<file path="src/rtl/bus_pkg.sv">
// Shared definitions for the shared-bus generator: ID width, per-bus FSM states
// and a helper that pulls the destination ID out of a packet of any width.
package bus_pkg;

    localparam int ID_W      = 8;
    localparam int MAX_PKT_W = 1024;

    typedef enum logic [1:0] {
        IDLE = 2'd0,
        POP  = 2'd1,
        PUSH = 2'd2
    } bus_state_t;

    // Callers zero-extend their packet to MAX_PKT_W and pass its real width.
    function automatic logic [ID_W-1:0] pkt_dest(input logic [MAX_PKT_W-1:0] pkt,
                                                 input int pkt_w);
        logic [MAX_PKT_W-1:0] shifted_v;
        shifted_v = pkt >> (pkt_w - ID_W);
        return shifted_v[ID_W-1:0];
    endfunction

endpackage

</file>
<file path="src/rtl/bus_arbiter.sv">
// One shared bus: round-robin pop from a pending device, then push the packet to
// its destination, to every other device on broadcast, or drop it if the ID is unknown.
module bus_arbiter
    import bus_pkg::*;
#(
    parameter int              drvrs     = 4,
    parameter int              pckg_sz   = 16,
    parameter logic [ID_W-1:0] broadcast = 8'hFF
) (
    input  logic                           clk,
    input  logic                           reset,
    input  logic [drvrs-1:0]               pndng,
    input  logic [drvrs-1:0][pckg_sz-1:0]  D_pop,
    output logic [drvrs-1:0]               pop,
    output logic [drvrs-1:0]               push,
    output logic [drvrs-1:0][pckg_sz-1:0]  D_push
);

    localparam int SRC_W = (drvrs > 1) ? $clog2(drvrs) : 1;

    bus_state_t          state_r, state_s;
    logic [SRC_W-1:0]    src_r, src_s;
    logic [SRC_W-1:0]    ptr_r, ptr_s;
    logic [drvrs-1:0]    pop_r, pop_s;
    logic [drvrs-1:0]    push_r, push_s;
    logic [pckg_sz-1:0]  pkt_r, pkt_s;

    logic                found_s;
    logic [SRC_W-1:0]    grant_s;
    logic [pckg_sz-1:0]  head_s;
    logic [ID_W-1:0]     dest_s;

    // Round-robin search of pndng starting at the pointer, wrapping modulo drvrs
    always_comb begin
        logic [SRC_W:0] idx_v;
        logic           hit_v;
        found_s = 1'b0;
        grant_s = '0;
        idx_v   = '0;
        hit_v   = 1'b0;
        for (int off = 0; off < drvrs; off++) begin
            idx_v   = {1'b0, ptr_r} + (SRC_W+1)'(off);
            idx_v   = (idx_v >= (SRC_W+1)'(drvrs)) ? (idx_v - (SRC_W+1)'(drvrs)) : idx_v;
            hit_v   = pndng[idx_v[SRC_W-1:0]] & ~found_s;
            grant_s = hit_v ? idx_v[SRC_W-1:0] : grant_s;
            found_s = found_s | hit_v;
        end
    end

    // Head of the granted device's FIFO and its destination ID
    always_comb begin
        head_s = D_pop[src_r];
        dest_s = pkt_dest(MAX_PKT_W'(head_s), pckg_sz);
    end

    // Next-state and next-output logic; outputs are registered one step ahead
    always_comb begin
        state_s = state_r;
        src_s   = src_r;
        ptr_s   = ptr_r;
        pop_s   = '0;
        push_s  = '0;
        pkt_s   = pkt_r;
        case (state_r)
            IDLE: begin
                if (found_s) begin
                    state_s        = POP;
                    src_s          = grant_s;
                    pop_s[grant_s] = 1'b1;
                end else begin
                    state_s = IDLE;
                end
            end
            POP: begin
                // pop is high this cycle, so head_s is the packet being removed
                pkt_s   = head_s;
                state_s = PUSH;
                if (dest_s == broadcast) begin
                    push_s        = '1;
                    push_s[src_r] = 1'b0;
                end else if (int'(dest_s) < drvrs) begin
                    push_s[dest_s[SRC_W-1:0]] = 1'b1;
                end else begin
                    push_s = '0;
                end
            end
            PUSH: begin
                state_s = IDLE;
                ptr_s   = (src_r == SRC_W'(drvrs - 1)) ? '0 : (src_r + 1'b1);
            end
            default: begin
                state_s = IDLE;
            end
        endcase
    end

    // State, pointer, packet and output registers
    always_ff @(posedge clk or posedge reset) begin
        if (reset) begin
            state_r <= IDLE;
            src_r   <= '0;
            ptr_r   <= '0;
            pop_r   <= '0;
            push_r  <= '0;
            pkt_r   <= '0;
        end else begin
            state_r <= state_s;
            src_r   <= src_s;
            ptr_r   <= ptr_s;
            pop_r   <= pop_s;
            push_r  <= push_s;
            pkt_r   <= pkt_s;
        end
    end

    assign pop    = pop_r;
    assign push   = push_r;
    assign D_push = {drvrs{pkt_r}};

endmodule

</file>
<file path="src/rtl/bs_gnrt.sv">
// Shared-bus generator: `bits` independent buses, each serving `drvrs` devices
// through its own round-robin bus_arbiter.
module bs_gnrt
    import bus_pkg::*;
#(
    parameter int              bits      = 1,
    parameter int              drvrs     = 4,
    parameter int              pckg_sz   = 16,
    parameter logic [ID_W-1:0] broadcast = 8'hFF
) (
    input  logic                                      clk,
    input  logic                                      reset,
    input  logic [bits-1:0][drvrs-1:0]                pndng,
    output logic [bits-1:0][drvrs-1:0]                push,
    output logic [bits-1:0][drvrs-1:0]                pop,
    input  logic [bits-1:0][drvrs-1:0][pckg_sz-1:0]   D_pop,
    output logic [bits-1:0][drvrs-1:0][pckg_sz-1:0]   D_push
);

    for (genvar b = 0; b < bits; b++) begin : g_bus
        bus_arbiter #(
            .drvrs     (drvrs),
            .pckg_sz   (pckg_sz),
            .broadcast (broadcast)
        ) u_arb (
            .clk    (clk),
            .reset  (reset),
            .pndng  (pndng[b]),
            .D_pop  (D_pop[b]),
            .pop    (pop[b]),
            .push   (push[b]),
            .D_push (D_push[b])
        );
    end

endmodule

</file>
<file path="config.mk">
export PLATFORM = ihp-sg13g2
export DESIGN_NAME = bs_gnrt
export DESIGN_NICKNAME = d
export VERILOG_FILES = /design/src/rtl/bus_pkg.sv /design/src/rtl/bus_arbiter.sv /design/src/rtl/bs_gnrt.sv
export SDC_FILE = /design/constraint.sdc
export NUM_CORES = 1
export LEC_CHECK = 0
export ABC_AREA = 1
export BUFFER_PORTS_ARGS = -buffer_cell sg13g2_buf_2
export CELL_PAD_IN_SITES_DETAIL_PLACEMENT = 0
export CELL_PAD_IN_SITES_GLOBAL_PLACEMENT = 2
export CORE_MARGIN = 20
export CORE_UTILIZATION = 25
export CTS_CLUSTER_DIAMETER = 50
export DETAILED_ROUTE_END_ITERATION = 8
export PLACE_DENSITY_LB_ADDON = 0.08
export SLEW_MARGIN = 20
export SYNTH_ARGS = -nofsm -noshare
export SYNTH_HDL_FRONTEND = slang
export SYNTH_SLANG_ARGS = --single-unit
</file>
<file path="constraint.sdc">
create_clock -name clk -period 2.6 [get_ports clk]
set_input_delay 0 -clock clk [delete_from_list [all_inputs] [get_ports clk]]
set_output_delay 0 -clock clk [all_outputs]
set_load 0.005 [all_outputs]
</file>
<file path="ihp-sg13g2_excerpts/config.mk">
# From ihp-sg13g2/config.mk (excerpt)
# A value set with ?= is a default, which the design's own settings replace.
export DONT_USE_CELLS += \
sg13g2_lgcp_1 \
sg13g2_sighold \
sg13g2_slgcp_1 \
sg13g2_dfrbp_2
export MIN_ROUTING_LAYER    ?= Metal2
export MAX_ROUTING_LAYER    ?= Metal5
</file>
<file path="ihp-sg13g2_excerpts/tech.lef">
# From ihp-sg13g2/lef/sg13g2_tech.lef (excerpt)
LAYER Metal2
  TYPE ROUTING ;
  DIRECTION VERTICAL ;
  PITCH 0.48 ;
  WIDTH 0.20 ;
END Metal2
LAYER Metal3
  TYPE ROUTING ;
  DIRECTION HORIZONTAL ;
  PITCH 0.42 ;
  WIDTH 0.20 ;
END Metal3
LAYER Metal4
  TYPE ROUTING ;
  DIRECTION VERTICAL ;
  PITCH 0.48 ;
  WIDTH 0.20 ;
END Metal4
LAYER Metal5
  TYPE ROUTING ;
  DIRECTION HORIZONTAL ;
  PITCH 0.42 ;
  WIDTH 0.20 ;
END Metal5
# From ihp-sg13g2/lef/sg13g2_stdcell.lef (excerpt)
SITE CoreSite
  CLASS CORE ;
  SIZE 0.48 BY 3.78 ;
END CoreSite
</file>
<file path="ihp-sg13g2_excerpts/setRC.tcl">
# From ihp-sg13g2/setRC.tcl (excerpt)
# Resistance in kohm and capacitance in pF, per um of wire. Final timing uses extracted values instead.
set_layer_rc -layer Metal2 -resistance 2.53519E-03 -capacitance 1.69121E-04
set_layer_rc -layer Metal3 -resistance 1.54329E-03 -capacitance 1.82832E-04
set_layer_rc -layer Metal4 -resistance 6.31424E-04 -capacitance 1.66454E-04
set_layer_rc -layer Metal5 -resistance 6.84051E-04 -capacitance 8.57431E-05
set_wire_rc -signal -resistance 2.07259E-03 -capacitance 1.73072E-04
set_wire_rc -clock -resistance 2.48603E-03 -capacitance 1.44812E-04
</file>
<file path="ihp-sg13g2_excerpts/cells.lib">
/* Excerpt of the cell library that the flow read, with its values unchanged. Cells: for some kinds
   of gate, the type with the most total area after synthesis of run 1. Some cells of the worst
   setup path after layout of run 1 are included. Delay tables are given for some arcs of that path,
   cut to the rows and columns near its slews and loads. Where several tables fit an arc's edges,
   the slowest sets its delay; tables that set no delay on this path are left out. Other cells,
   attributes and tables are omitted. */
/* ihp-sg13g2/lib/sg13g2_stdcell_typ_1p20V_25C.lib */
library (sg13g2_stdcell_typ_1p20V_25C) {
  delay_model : table_lookup;
  capacitive_load_unit (1,pf);
  leakage_power_unit : "1pW";
  time_unit : "1ns";
  voltage_unit : "1V";
  nom_temperature : 25;
  nom_voltage : 1.2;
  operating_conditions (sg13g2_stdcell_typ_1p20V_25C) {
    process : 1;
    temperature : 25;
    voltage : 1.2;
  }
  lu_table_template (TIMING_DELAY_7x7ds1) {
    variable_1 : input_net_transition;
    variable_2 : total_output_net_capacitance;
  }
  cell (sg13g2_a21oi_1) {
    area : 9.072;
    cell_leakage_power : 114.477;
    pin (Y) {
      direction : "output";
      function : "!((A1*A2)+B1)";
      max_capacitance : 0.3;
      timing () {
        related_pin : "B1";
        timing_sense : negative_unate;
        timing_type : combinational;
        when : "(A1 * !A2)";
        cell_rise (TIMING_DELAY_7x7ds1) {
          index_1 ("0.0966, 0.174");
          index_2 ("0.001, 0.0234");
          values ( \
            "0.0714742, 0.213119", \
            "0.0880628, 0.246723" \
          );
        }
      }
    }
    pin (A1) {
      direction : "input";
      capacitance : 0.00301392;
    }
    pin (A2) {
      direction : "input";
      capacitance : 0.00304949;
    }
    pin (B1) {
      direction : "input";
      capacitance : 0.00287829;
    }
  }
  cell (sg13g2_a22oi_1) {
    area : 10.8486;
    pin (Y) {
      direction : "output";
      function : "!((A1*A2)+(B1*B2))";
      max_capacitance : 0.3;
      timing () {
        related_pin : "B1";
        timing_sense : negative_unate;
        timing_type : combinational;
        when : "(A1 * !A2)";
        cell_fall (TIMING_DELAY_7x7ds1) {
          index_1 ("0.0186, 0.0966, 0.174");
          index_2 ("0.001, 0.0234");
          values ( \
            "0.0392895, 0.132523", \
            "0.0650739, 0.169775", \
            "0.0807496, 0.201356" \
          );
        }
      }
    }
    pin (A1) {
      direction : "input";
      capacitance : 0.00310361;
    }
    pin (A2) {
      direction : "input";
      capacitance : 0.00309569;
    }
    pin (B1) {
      direction : "input";
      capacitance : 0.00303787;
    }
    pin (B2) {
      direction : "input";
      capacitance : 0.00301539;
    }
  }
  cell (sg13g2_buf_1) {
    area : 7.2576;
    cell_leakage_power : 110.317;
    pin (X) {
      direction : "output";
      function : "A";
      max_capacitance : 0.3;
    }
    pin (A) {
      direction : "input";
      capacitance : 0.00226339;
    }
  }
  cell (sg13g2_dfrbpq_1) {
    area : 48.9888;
    cell_leakage_power : 510.516;
    pin (Q) {
      direction : "output";
      function : "IQ";
      max_capacitance : 0.3;
      timing () {
        related_pin : "CLK";
        timing_sense : non_unate;
        timing_type : rising_edge;
        cell_rise (TIMING_DELAY_7x7ds1) {
          index_1 ("0.0186, 0.0966");
          index_2 ("0.001, 0.0234");
          values ( \
            "0.156312, 0.221556", \
            "0.193883, 0.259702" \
          );
        }
      }
    }
    pin (CLK) {
      direction : "input";
      capacitance : 0.00276968;
    }
    pin (D) {
      direction : "input";
      capacitance : 0.00141962;
    }
    pin (RESET_B) {
      direction : "input";
      capacitance : 0.00508666;
    }
    ff (IQ,IQN) {
      clear : "RESET_B'";
      clocked_on : "CLK";
      next_state : "D";
    }
  }
  cell (sg13g2_dlygate4sd3_1) {
    area : 16.3296;
    pin (X) {
      direction : "output";
      function : "A";
      max_capacitance : 0.3;
      timing () {
        related_pin : "A";
        timing_sense : positive_unate;
        timing_type : combinational;
        cell_fall (TIMING_DELAY_7x7ds1) {
          index_1 ("0.0186, 0.0966, 0.174");
          index_2 ("0.001, 0.0234");
          values ( \
            "0.35893, 0.437052", \
            "0.402075, 0.480173", \
            "0.438218, 0.516379" \
          );
        }
      }
    }
    pin (A) {
      direction : "input";
      capacitance : 0.00150175;
    }
  }
  cell (sg13g2_inv_1) {
    area : 5.4432;
    pin (Y) {
      direction : "output";
      function : "!(A)";
      max_capacitance : 0.3;
      timing () {
        related_pin : "A";
        timing_sense : negative_unate;
        timing_type : combinational;
        cell_fall (TIMING_DELAY_7x7ds1) {
          index_1 ("0.0186, 0.0966, 0.174, 0.3294");
          index_2 ("0.001, 0.0234, 0.039, 0.0648");
          values ( \
            "0.0198838, 0.0721482, 0.106608, 0.163526", \
            "0.0396842, 0.11785, 0.155482, 0.21366", \
            "0.0504068, 0.151895, 0.196172, 0.259858", \
            "0.0639681, 0.20284, 0.259958, 0.33725" \
          );
        }
      }
    }
    pin (A) {
      direction : "input";
      capacitance : 0.00286745;
    }
  }
  cell (sg13g2_nand2_1) {
    area : 7.2576;
    cell_leakage_power : 81.2456;
    pin (Y) {
      direction : "output";
      function : "!(A*B)";
      max_capacitance : 0.3;
    }
    pin (A) {
      direction : "input";
      capacitance : 0.00288593;
    }
    pin (B) {
      direction : "input";
      capacitance : 0.00297812;
    }
  }
  cell (sg13g2_nor2_2) {
    area : 10.8864;
    pin (Y) {
      direction : "output";
      function : "!(A+B)";
      max_capacitance : 0.3;
      timing () {
        related_pin : "B";
        timing_sense : negative_unate;
        timing_type : combinational;
        cell_rise (TIMING_DELAY_7x7ds1) {
          index_1 ("0.0186, 0.0966");
          index_2 ("0.0234, 0.039, 0.0648");
          values ( \
            "0.0993172, 0.144975, 0.219761", \
            "0.133242, 0.179925, 0.255235" \
          );
        }
      }
    }
    pin (A) {
      direction : "input";
      capacitance : 0.00580332;
    }
    pin (B) {
      direction : "input";
      capacitance : 0.00560432;
    }
  }
  cell (sg13g2_nor2b_1) {
    area : 9.072;
    cell_leakage_power : 130.258;
    pin (Y) {
      direction : "output";
      function : "!(A+!B_N)";
      max_capacitance : 0.3;
    }
    pin (A) {
      direction : "input";
      capacitance : 0.00292348;
    }
    pin (B_N) {
      direction : "input";
      capacitance : 0.00226593;
    }
  }
}
</file>
# ---- Use of the excerpt's cells after synthesis of run 1
# cell count total_area_um2
set synth_cell_usage {}
lappend synth_cell_usage {dfrbpq_1 30 1469.7}
lappend synth_cell_usage {buf_1 51 370.1}
lappend synth_cell_usage {nand2_1 32 232.2}
lappend synth_cell_usage {nor2b_1 23 208.7}
lappend synth_cell_usage {a21oi_1 22 199.6}
lappend synth_cell_usage {inv_1 22 119.8}
lappend synth_cell_usage {nor2_2 11 119.8}
lappend synth_cell_usage {a22oi_1 8 86.8}
lappend synth_cell_usage {{other types (17)} 91 970.7}
lappend synth_cell_usage {{all cells} 290 3777.3}

# ---- Slew, load and delay along the final worst setup path of run 1
# With extracted wires. A load is pins plus wire; the timer also models wire resistance, so a delay can differ from the table's value at that load.
dict set report layout_path_start {
  path_kind {reg2reg}
  launch_clk_at_ns 0.2183
}
# cell arc edges wire_delay_in_ns input_transition_ns fanout load_pF arc_delay_ns out_arrival_ns
set layout_arcs {}
lappend layout_arcs {dfrbpq_1 {CLK -> Q} {rise -> rise} 0.0000 0.0383 3 0.0108 0.1945 0.4127}
lappend layout_arcs {inv_1 {A -> Y} {rise -> fall} 0.0001 0.0532 1 0.0058 0.0424 0.4552}
lappend layout_arcs {nor2_2 {B -> Y} {fall -> rise} 0.0000 0.0298 6 0.0339 0.1347 0.5900}
lappend layout_arcs {inv_1 {A -> Y} {rise -> fall} 0.0004 0.1529 7 0.0337 0.1700 0.7603}
lappend layout_arcs {buf_1 {A -> X} {fall -> fall} 0.0011 0.1306 7 0.0288 0.1633 0.9247}
lappend layout_arcs {buf_1 {A -> X} {fall -> fall} 0.0006 0.0959 8 0.0349 0.1672 1.0925}
lappend layout_arcs {a21oi_1 {B1 -> Y} {fall -> rise} 0.0003 0.1139 1 0.0041 0.0955 1.1883}
lappend layout_arcs {a22oi_1 {B1 -> Y} {rise -> fall} 0.0000 0.0747 1 0.0024 0.0644 1.2527}
lappend layout_arcs {dlygate4sd3_1 {A -> X} {fall -> fall} 0.0000 0.0609 1 0.0029 0.3889 1.6416}
dict set report layout_path_end {
  t_arrival_ns 1.6416
  required_time_ns 2.7067
  setup_slack_ns 1.0651
}

==> results of run 1 <==
Yosys cell counts (2+ instances only):
cell / n
nor2b_2: 2
nor2_1: 26
buf_8: 3
nand2_1: 32
buf_1: 51
nand3_1: 17
and2_1: 2
mux2_1: 2
dfrbpq_1: 30
a21oi_1: 22
nand2_2: 12
inv_1: 22
nor2b_1: 23
nor2_2: 11
a22oi_1: 8
o21ai_1: 5
nand4_1: 4
inv_2: 4
a221oi_1: 8
stage by stage:
stage | cells | setup slack (ps) | hold WS (ps) | total power [mW] | utilization, %
3_5_place_dp | 389 | 1130 | 225 | 2.31 | 32.5
5_1_grt | 413 | 883 | 1.00 | 2.83 | 35.0
2_1_floorplan | 290 | 1570 | 152 | 1.89 | -
6_report | 413 | 1070 | 14.3 | 2.60 | 35.0
4_1_cts | 413 | 1060 | 1.50 | 2.65 | 35.0
3_3_place_gp | 389 | 1170 | 222 | 2.32 | 32.5
logic make-up (layout without fill, tap and decap cells):
| logic type | after synthesis | after routing | share of synthesized area (%) |
|---|---|---|---|
| flops | 30 | 30 | 38.9 |
| buf+inv | 81 | 204 | 16.8 |
| simple gates | 132 | 132 | 30.7 |
| compound gates | 44 | 44 | 12.2 |
| xor+xnor | 1 | 1 | 0.384 |
| mux | 2 | 2 | 0.961 |
metal layers:
metal | part of all wire [%] | vias up
Metal4 | 0.96 | 0
Metal2 | 50 | 924
Metal3 | 49 | 27
Metal1 | - | 1168
Metal5 | 0 | -
area by class of cell:
| cell class | instances | area share (%) |
|---|---|---|
| timing repair buffer | 167 | 31.6 |
| clock buffer | 9 | 2.60 |
| inverter | 26 | 2.96 |
| multi-input combinational | 179 | 33.3 |
| sequential | 30 | 29.3 |
| clock inverter | 2 | 0.217 |
state kept, by name, summed over array words and instances, names as in the netlist:
signal               cells
g_bus.u_arb.pop          4
g_bus.u_arb.pkt_r       16
g_bus.u_arb.state_r      2
g_bus.u_arb.src_r        2
g_bus.u_arb.ptr_r        2
g_bus.u_arb.push         4
power by group through the flow:
stage | combinational (mW) | clock, mW | sequential [mW]
finish | 1.34 | 0.251 | 1.01
global placement | 1.31 | 0 | 1.01
CTS | 1.37 | 0.261 | 1.02
global route | 1.52 | 0.281 | 1.04
floorplan | 0.892 | 0 | 0.995
detailed placement | 1.29 | 0 | 1.02
worst max-delay path: stages, from the launching register on:
cell and delay [ps]:
dfrbpq_1 190, inv_1 40, nor2_2 130, inv_1 170, buf_1 160, buf_1 170, a21oi_1 100, a22oi_1 60
dlygate4sd3_1 390
how the worst max path moves through the flow:
| stage | startpoint | slack, ps | to | depth (start not counted) |
|---|---|---|---|---|
| 2_1_floorplan | g_bus[0].u_arb.src_r[0] | 1570 | g_bus[0].u_arb.push[1] | 7 |
| 5_1_grt | g_bus[0].u_arb.state_r[0] | 880 | g_bus[0].u_arb.pkt_r[1] | 8 |
| 6_report | g_bus[0].u_arb.state_r[0] | 1070 | g_bus[0].u_arb.pkt_r[1] | 8 |
| 3_5_place_dp | g_bus[0].u_arb.src_r[1] | 1130 | g_bus[0].u_arb.push[1] | 10 |
| 3_3_place_gp | g_bus[0].u_arb.src_r[0] | 1170 | g_bus[0].u_arb.push[1] | 9 |
| 4_1_cts | g_bus[0].u_arb.state_r[0] | 1060 | g_bus[0].u_arb.pkt_r[1] | 8 |
what timing repair did:
action                     CTS  global route
setup buffers                0             0
hold buffers                13             0
hold endpoints to repair     8             0
resized for setup            0             0
setup endpoints to repair    0             0
==> flow_summary_export.csv, run 1 <==
group,metric,value,unit
clocking,clk_pin_slew,40,ps
grt,use_metal3,10.3,%
placement,placed_area,4660,sq um
grt,grt_pass1_vias,2326,
synthesis,yosysTopAreaCellShare,38.9,%
power_and_ir_drop,switchingPower,957,uW
power_and_ir_drop,internal-power,1.65,mW
synthesis,synth_ff_type,"dfrbpq_1",
timing,fin_crit,1530,ps
worst_hold_path,holdCritPathClass,"in -> reg",
final_layout,register_area,1470,sq um
critical_path,reg2reg_depth,8,
critical_path,r2r_slack,1070,ps
grt,grt.busiest_layer,"Metal2",
synthesis,synthTopCellsByArea,"dfrbpq_1 39%, buf_1 9.8%, nand2_1 6.1%",
run,max_cap_violations,0,
clocking,htree_levels,3,
worst_hold_path,whs_endpoint,"g_bus[0].u_arb.pkt_r[6]",
grt,grt_util_metal2,13.4,%
synthesis,synth.avg_cell_area,13.0,sq um
final_layout,antennaDiodeCount,0,
drt,detail-route-antenna-nets,0,
clocking,clock_sinks,30,
critical_path,end_kind,"flip-flop",
final_layout,drive_gt1_share,43.8,%
timing,maxSlewHeadroom,90.0,%
timing,worst-slew-pin-transition,250,ps
floorplan,die_w,163,um
timing,fmax,652,MHz
grt,use_metal4,0,%
final_layout,area_growth,32.9,%
drt,wl,11700,um
timing,setup_viol,0,
floorplan,tap_cells,0,
grt,grt_max_degree,9,
drt,wl_metal2,5870,um
critical_path,crit_type,"reg -> reg",
floorplan,initial_core_util,26.3,%
drt,drt_iter0_markers,74,
synthesis,ys_types,25,
critical_path,crit_arrival,1640,ps
floorplan,io_pins,142,
placement,dp_hpwl,9780,um
power_and_ir_drop,p_seq_share,38.8,%
drt,viasPerCell,5.13,
power_and_ir_drop,swShare,36.7,%
clocking,cts_max_path_buffers,2,
worst_hold_path,min_path_cells,3,
drt,wl_metal3,5740,um
final_layout,final_cell_mix,"141 x buf_2, 32 x nand2_1, 30 x dfrbpq_1",
synthesis,synth_largest_area_cell,"dfrbpq_1",
final_layout,fill_cells,988,
synthesis,postSynthCellCount,290,
drt,wire_per_inst,28.4,um
power_and_ir_drop,power_frac_comb,51.6,%
grt,gr-total-overflow,0,
final_layout,layout_commonest_cell,"buf_2",
final_layout,final_nets,483,
synthesis,syn_nets,360,
final_layout,multi_input_area,1670,sq um
worst_hold_path,worstHoldStart,"D_pop[54]",
clocking,cts_tree,"done",
floorplan,core,14300,sq um
placement,gp_congestion,0.551,
critical_path,r2r-end,"g_bus[0].u_arb.pkt_r[1]",
timing,hold_viol,0,
power_and_ir_drop,vdd_drop_max,8.33,mV
grt,grt_usage,5.86,%
grt,antenna_found_initial,0,
timing,fin_crit_sh,59.0,%
power_and_ir_drop,cellPowerDensity,519,nW/um^2
floorplan,rows,31,
timing,finalMaxSlewViolations,0,
drt,dr.pass1.iters,5,
critical_path,crit_fanout,8,
clocking,cts_root_buf,"buf_4",
timing,skew,5.53,ps
power_and_ir_drop,p_clk_share,9.6,%
timing,rsz0062_at_grt,"no",
drt,drt_drc_violations_left,0,
synthesis,yosysSeqAreaShare,38.9,%
timing,drv_fanout,0,
placement,port_buffers,141,
synthesis,ys_ff_latch,30,
floorplan,die_y,163,um
outcome,status,"complete, no violations",
final_layout,final_area,5020,sq um
power_and_ir_drop,p_leak,605,nW
critical_path,startpoint_type,"flip-flop",
clocking,insertion_delay,220,ps
synthesis,synth_area,3780,sq um
drt,wl_metal4,112,um
critical_path,required,2710,ps
floorplan,die-area,26500,sq um
grt,grt_first_pass_wirelength,16700,um
drt,via_count,2119,
critical_path,r2r_start,"g_bus[0].u_arb.state_r[0]",
synthesis,yosys_warnings,1,
clocking,numCtsBuffers,9,
timing,tns,0,ps
(Power assumes the default switching activity.)
==> run 2, diff against run 1 <==
CORE_UTILIZATION = 22   (was 25)
clock period = 1.35 ns   (was 2.6 ns; I/O delays follow)
==> run 2 against run 1 <==
  * Worst hold slack worse by 0.60 ps
  * Die area up 10%
  * Sequential power is 93% higher
  * Combinational power is 93% higher
  * Power is 93% higher
  * Non-clock buffer count increased by 9
  * First-iteration DRC count shrank 23%
  * Sequential cell count unchanged
  * Largest cell class unchanged
  * Highest routed layer unchanged
==> flow_summary_export.csv, run 2 (synthesis gave the netlist of run 1 again) <==
group,metric,value,unit
outcome,status,"complete, no violations",
drt,drt_iter0_markers,57,
critical_path,critPathSlowestCell,"dfrbpq_1",
critical_path,path_cells,"buf_8 > o21ai_1 > nand2_2 > nand2_2 > inv_1 > nand2_1 > nand3_1 > and2_1 > nor2_2",
floorplan,rows,33,
final_layout,final_cell_mix,"142 x buf_2, 32 x nand2_1, 29 x dfrbpq_1",
drt,viasPerCell,5.02,
timing,layout_setup_ws,156,ps
timing,drv_fanout,0,
clocking,postCtsSetupBuffers,0,
critical_path,crit_arrival,1300,ps
critical_path,crit_start,"g_bus[0].u_arb.ptr_r[0]",
placement,dp_hpwl,10300,um
final_layout,fill_cells,1154,
power_and_ir_drop,p_clk_share,9.7,%
timing,rsz0062_at_grt,"no",
worst_hold_path,holdCritPathClass,"in -> reg",
clocking,htree_levels,3,
floorplan,core,16300,sq um
final_layout,drive_gt1_share,44.1,%
clocking,cts_root_buf,"buf_4",
floorplan,tap_cells,0,
grt,grt_usage,5.45,%
timing,fin_crit,1190,ps
grt,gr-total-overflow,0,
power_and_ir_drop,swShare,37.9,%
clocking,clk_pin_slew,40,ps
timing,skew,6.34,ps
critical_path,max_stage_delay,240,ps
final_layout,antennaDiodeCount,0,
final_layout,top_register,"g_bus.u_arb.pkt_r",
final_layout,largest_reg_flops,16,
clocking,numCtsBuffers,9,
drt,wire_per_inst,28.6,um
power_and_ir_drop,cellPowerDensity,984,nW/um^2
final_layout,area_growth,35.1,%
clocking,clock_sinks,30,
critical_path,crit_fanout,8,
power_and_ir_drop,switchingPower,1.90,mW
timing,setup_viol,0,
floorplan,initial_core_util,23.2,%
placement,gp_congestion,0.554,
worst_hold_path,worstHoldStart,"D_pop[1]",
timing,hold_viol,0,
critical_path,required,1450,ps
critical_path,crit_top_cell,"nand2_2",
floorplan,die-area,29300,sq um
critical_path,crit_type,"reg -> reg",
power_and_ir_drop,p_seq_share,38.8,%
power_and_ir_drop,power_frac_comb,51.4,%
power_and_ir_drop,p_total,5.02,mW
placement,port_buffers,141,
final_layout,layout_commonest_cell,"buf_2",
placement,place_ws,130,ps
critical_path,crit_family,"simple AND/OR/NAND/NOR gates",
drt,detail-route-antenna-nets,0,
grt,grt_max_degree,9,
clocking,cts_tree,"done",
critical_path,startpoint_type,"flip-flop",
timing,finalMaxSlewViolations,0,
critical_path,end_kind,"flip-flop",
floorplan,die_y,171,um
clocking,cts_max_path_buffers,2,
run,max_cap_violations,0,
drt,wl,12100,um
floorplan,die_w,171,um
grt,antenna_found_initial,0,
critical_path,r2r_start,"g_bus[0].u_arb.ptr_r[0]",
power_and_ir_drop,internal-power,3.12,mW
clocking,insertion_delay,220,ps
grt,grt_first_pass_wirelength,16900,um
timing,tns,0,ps
critical_path,path_buf_inv,2,
floorplan,io_pins,142,
power_and_ir_drop,vdd_drop_max,8.62,mV
timing,maxSlewHeadroom,90.8,%
timing,fmax,838,MHz
timing,worst-slew-pin-transition,231,ps
final_layout,final_nets,492,
grt,grt_pass1_vias,2352,
drt,dr.pass1.iters,4,
drt,drt_drc_violations_left,0,
power_and_ir_drop,p_leak,719,nW
drt,via_count,2119,
timing,fin_crit_sh,88.4,%
[run 2: power by group through the flow]
stage,registers [mW],logic (mW),clock network [mW]
6_report,1.95,2.58,0.488
5_1_grt,2.00,2.89,0.539
4_1_cts,1.96,2.64,0.503
3_5_place_dp,1.97,2.60,0
3_3_place_gp,1.95,2.65,0
2_1_floorplan,1.92,1.72,0
[run 2: per-layer routing]
layer   GRT usage [%]  up-vias  routed length, um
Metal1              -     1185                  -
Metal2           12.3      928               5980
Metal3           9.73        6               6030
Metal4              0        0                 66
Metal5              0        -                  0
[run 2: area by class of cell]
class / count / area [sq um] / share of cell area (%)
Clock inverter: 2 / 10.9 / 0.213
Inverter: 26 / 149 / 2.92
Sequential cell: 30 / 1470 / 28.8
Timing Repair Buffer: 176 / 1670 / 32.7
Multi-Input combinational cell: 179 / 1670 / 32.8
Clock buffer: 9 / 131 / 2.56
[run 2: worst paths after layout]
path | cells after the start | slack, ps | to
min | 3 | 10 | g_bus[0].u_arb.pkt_r[1]
min in group asynchronous | 2 | 120 | g_bus[0].u_arb.pkt_r[4]
min reg2reg | 2 | 330 | g_bus[0].u_arb.pkt_r[8]
max in group asynchronous | 3 | 930 | g_bus[0].u_arb.src_r[0]
max reg2reg | 9 | 160 | g_bus[0].u_arb.pop[2]
max | 9 | 160 | g_bus[0].u_arb.pop[2]
[run 2: what timing repair did]
action / CTS / global route
gates resized for setup: 0 / 4
hold endpoints to repair: 8 / 0
setup endpoints to repair: 0 / 3
hold buffers: 12 / 0
[run 2: tightest hold or removal path, stage by stage]
cell and delay, ps:
buf_2 50, a221oi_1 70, a22oi_1 50
[run 2: stage by stage]
stage | util [%] | cells | area (sq um) | hold slack (ps)
after floorplan | - | 290 | 3780 | 152
after global placement | 29.2 | 399 | 4760 | 221
after detailed placement | 29.2 | 399 | 4760 | 223
after CTS | 31.3 | 422 | 5090 | 0.211
after global routing | 31.3 | 422 | 5100 | 3.75
final | 31.3 | 422 | 5100 | 13.7
==> run 3, diff against run 2 <==
CORE_MARGIN = unset   (was 20)
clock period = 1 ns   (was 1.35 ns; I/O delays follow)
==> run 3 against run 2 <==
  * Register-to-register slack worse by 280 ps
  * Worst hold slack gained 5.9 ps
  * Sequential share of layout area fell by 2.9 points
  * The flow now finishes with violations (setup timing)
  * Sequential cell count is the same
  * Via count grew 7.8%
  * Combinational power is 63% higher
  * Setup slack worse by 280 ps
  * Largest power group unchanged
  * Global-route usage grew 0.45 points
  * Sequential power rose by 36%
  * Highest routed layer unchanged
  * Clock power increased by 47%
  * Wire length fell by 1.1%
  * Power is 51% higher
==> flow_summary_export.csv, run 3 (synthesis gave the netlist of run 1 again) <==
group,metric,value,unit
outcome,status,"complete, but fails checks",
outcome,violations,"setup timing",
placement,placed_area,5010,sq um
critical_path,r2r-end,"g_bus[0].u_arb.pop[1]",
drt,wire_per_inst,25.5,um
grt,grt_first_pass_wirelength,18000,um
timing,finalMaxSlewViolations,0,
drt,drt_drc_violations_left,0,
timing,fin_crit_sh,113,%
power_and_ir_drop,p_leak,720,nW
floorplan,die_w,166,um
placement,dp_hpwl,9820,um
power_and_ir_drop,vdd_drop_max,10.5,mV
worst_hold_path,whs_endpoint,"g_bus[0].u_arb.pkt_r[4]",
floorplan,initial_core_util,22.5,%
timing,skew,6.93,ps
timing,setup_viol,10,
timing,maxSlewHeadroom,92.8,%
power_and_ir_drop,cellPowerDensity,1330,nW/um^2
critical_path,required,1100,ps
timing,rsz0062_at_grt,"yes",
timing,hold_viol,0,
clocking,numCtsBuffers,9,
clocking,clk_pin_slew,40,ps
critical_path,r2r_start,"g_bus[0].u_arb.ptr_r[0]",
floorplan,die_y,166,um
floorplan,core,16800,sq um
timing,layout_setup_ws,-128,ps
final_layout,drive_gt1_share,51.2,%
final_layout,final_nets,534,
final_layout,largest_reg_flops,16,
floorplan,tap_cells,0,
drt,dr.pass1.iters,4,
grt,gr-total-overflow,0,
placement,port_buffers,141,
critical_path,r2r_slack,-130,ps
critical_path,crit_arrival,1230,ps
drt,wl,11900,um
placement,placed_cells,424,
timing,fmax,886,MHz
drt,via_count,2284,
grt,antenna_found_initial,0,
clocking,cts_tree,"done",
timing,fin_crit,1130,ps
final_layout,area_growth,50.7,%
final_layout,layout_commonest_cell,"buf_2",
final_layout,antennaDiodeCount,0,
clocking,cts_root_buf,"buf_4",
grt,grt_max_degree,9,
worst_hold_path,holdCritPathClass,"in -> reg",
critical_path,startpoint_type,"flip-flop",
final_layout,final_area,5690,sq um
final_layout,fin_cells,469,
drt,detail-route-antenna-nets,0,
clocking,htree_levels,3,
final_layout,final_cell_mix,"152 x buf_2, 49 x buf_1, 29 x nand2_2",
placement,gp_congestion,0.556,
critical_path,end_kind,"flip-flop",
run,max_cap_violations,0,
timing,drv_fanout,0,
critical_path,reg2reg_depth,8,
placement,place_ws,-172,ps
timing,worst-slew-pin-transition,180,ps
clocking,insertion_delay,230,ps
final_layout,top_register,"g_bus.u_arb.pkt_r",
grt,grt_usage,5.91,%
drt,drt_iter0_markers,66,
critical_path,crit_type,"reg -> reg",
floorplan,io_pins,142,
worst_hold_path,worstHoldStart,"D_pop[36]",
clocking,clock_sinks,30,
drt,viasPerCell,4.87,
grt,grt_pass1_vias,2551,
floorplan,rows,34,
power_and_ir_drop,p_total,7.57,mW
critical_path,crit_fanout,6,
clocking,cts_max_path_buffers,2,
worst_hold_path,min_path_cells,3,
floorplan,die-area,27600,sq um
run 3: cell count changes in the layout (fill, tap and decap cells not counted), moves of 4 or more:
cell and delta:
nand2_2 +17, buf_1 +29, nor2b_1 -4, buf_2 +10, nor2_2 +8, nor2b_2 +4, nor2_1 -8, nand2_1 -17
run 3: cell type report:
class,count,area [sq um]
clock buffer,14,167
sequential,30,1480
inverter,26,161
timing repair buffer,218,2080
multi-input combinational,179,1800
fill,1170,11100
clock inverter,2,10.9
run 3: where the power goes:
group          internal, mW  switching [mW]
clock network         0.391           0.326
logic                  2.08            2.13
registers              2.33           0.320
total                  4.80            2.78
run 3: worst max-delay path, cell delays in order (launching register included):
cell and delay [ps]:
dfrbpq_2 210, buf_8 90, o21ai_1 160, nand2_1 110, nor2b_2 110, nor2_2 60, nand3_1 130, buf_1 100
nor2_1 50
run 3: per-stage QoR:
step | util [%] | hold WS [ps] | setup TNS, ps
2_1_floorplan | - | 152 | 0
3_3_place_gp | 29.8 | 222 | -976
3_5_place_dp | 29.8 | 224 | -1050
4_1_cts | 33.3 | 4.18 | -1130
5_1_grt | 33.9 | 1.79 | -2100
6_report | 33.9 | 19.6 | -923
run 3: routing by layer:
layer   GRT usage (%)  wire length, um  up-vias
Metal1              -                -     1274
Metal2           13.6             5960     1004
Metal3           10.3             5960        6
Metal4              0               25        0
Metal5              0                0        -
run 3: how the worst max path moves through the flow:
stage / endpoint / slack [ps] / from
6_report: g_bus[0].u_arb.pop[1] / -130 / g_bus[0].u_arb.ptr_r[0]
5_1_grt: g_bus[0].u_arb.pop[1] / -210 / g_bus[0].u_arb.ptr_r[0]
4_1_cts: g_bus[0].u_arb.push[1] / -130 / g_bus[0].u_arb.src_r[1]
3_5_place_dp: g_bus[0].u_arb.push[1] / -170 / g_bus[0].u_arb.src_r[1]
3_3_place_gp: g_bus[0].u_arb.push[1] / -160 / g_bus[0].u_arb.src_r[1]
2_1_floorplan: g_bus[0].u_arb.pop[0] / 20 / g_bus[0].u_arb.ptr_r[0]
run 3: what timing repair did:
action                     4_1_cts  5_1_grt
setup buffers                   11        7
pin swaps                       17       18
hold endpoints to repair         8        0
setup endpoints to repair       15       24
gates resized for setup         23       24
hold buffers                    14        0
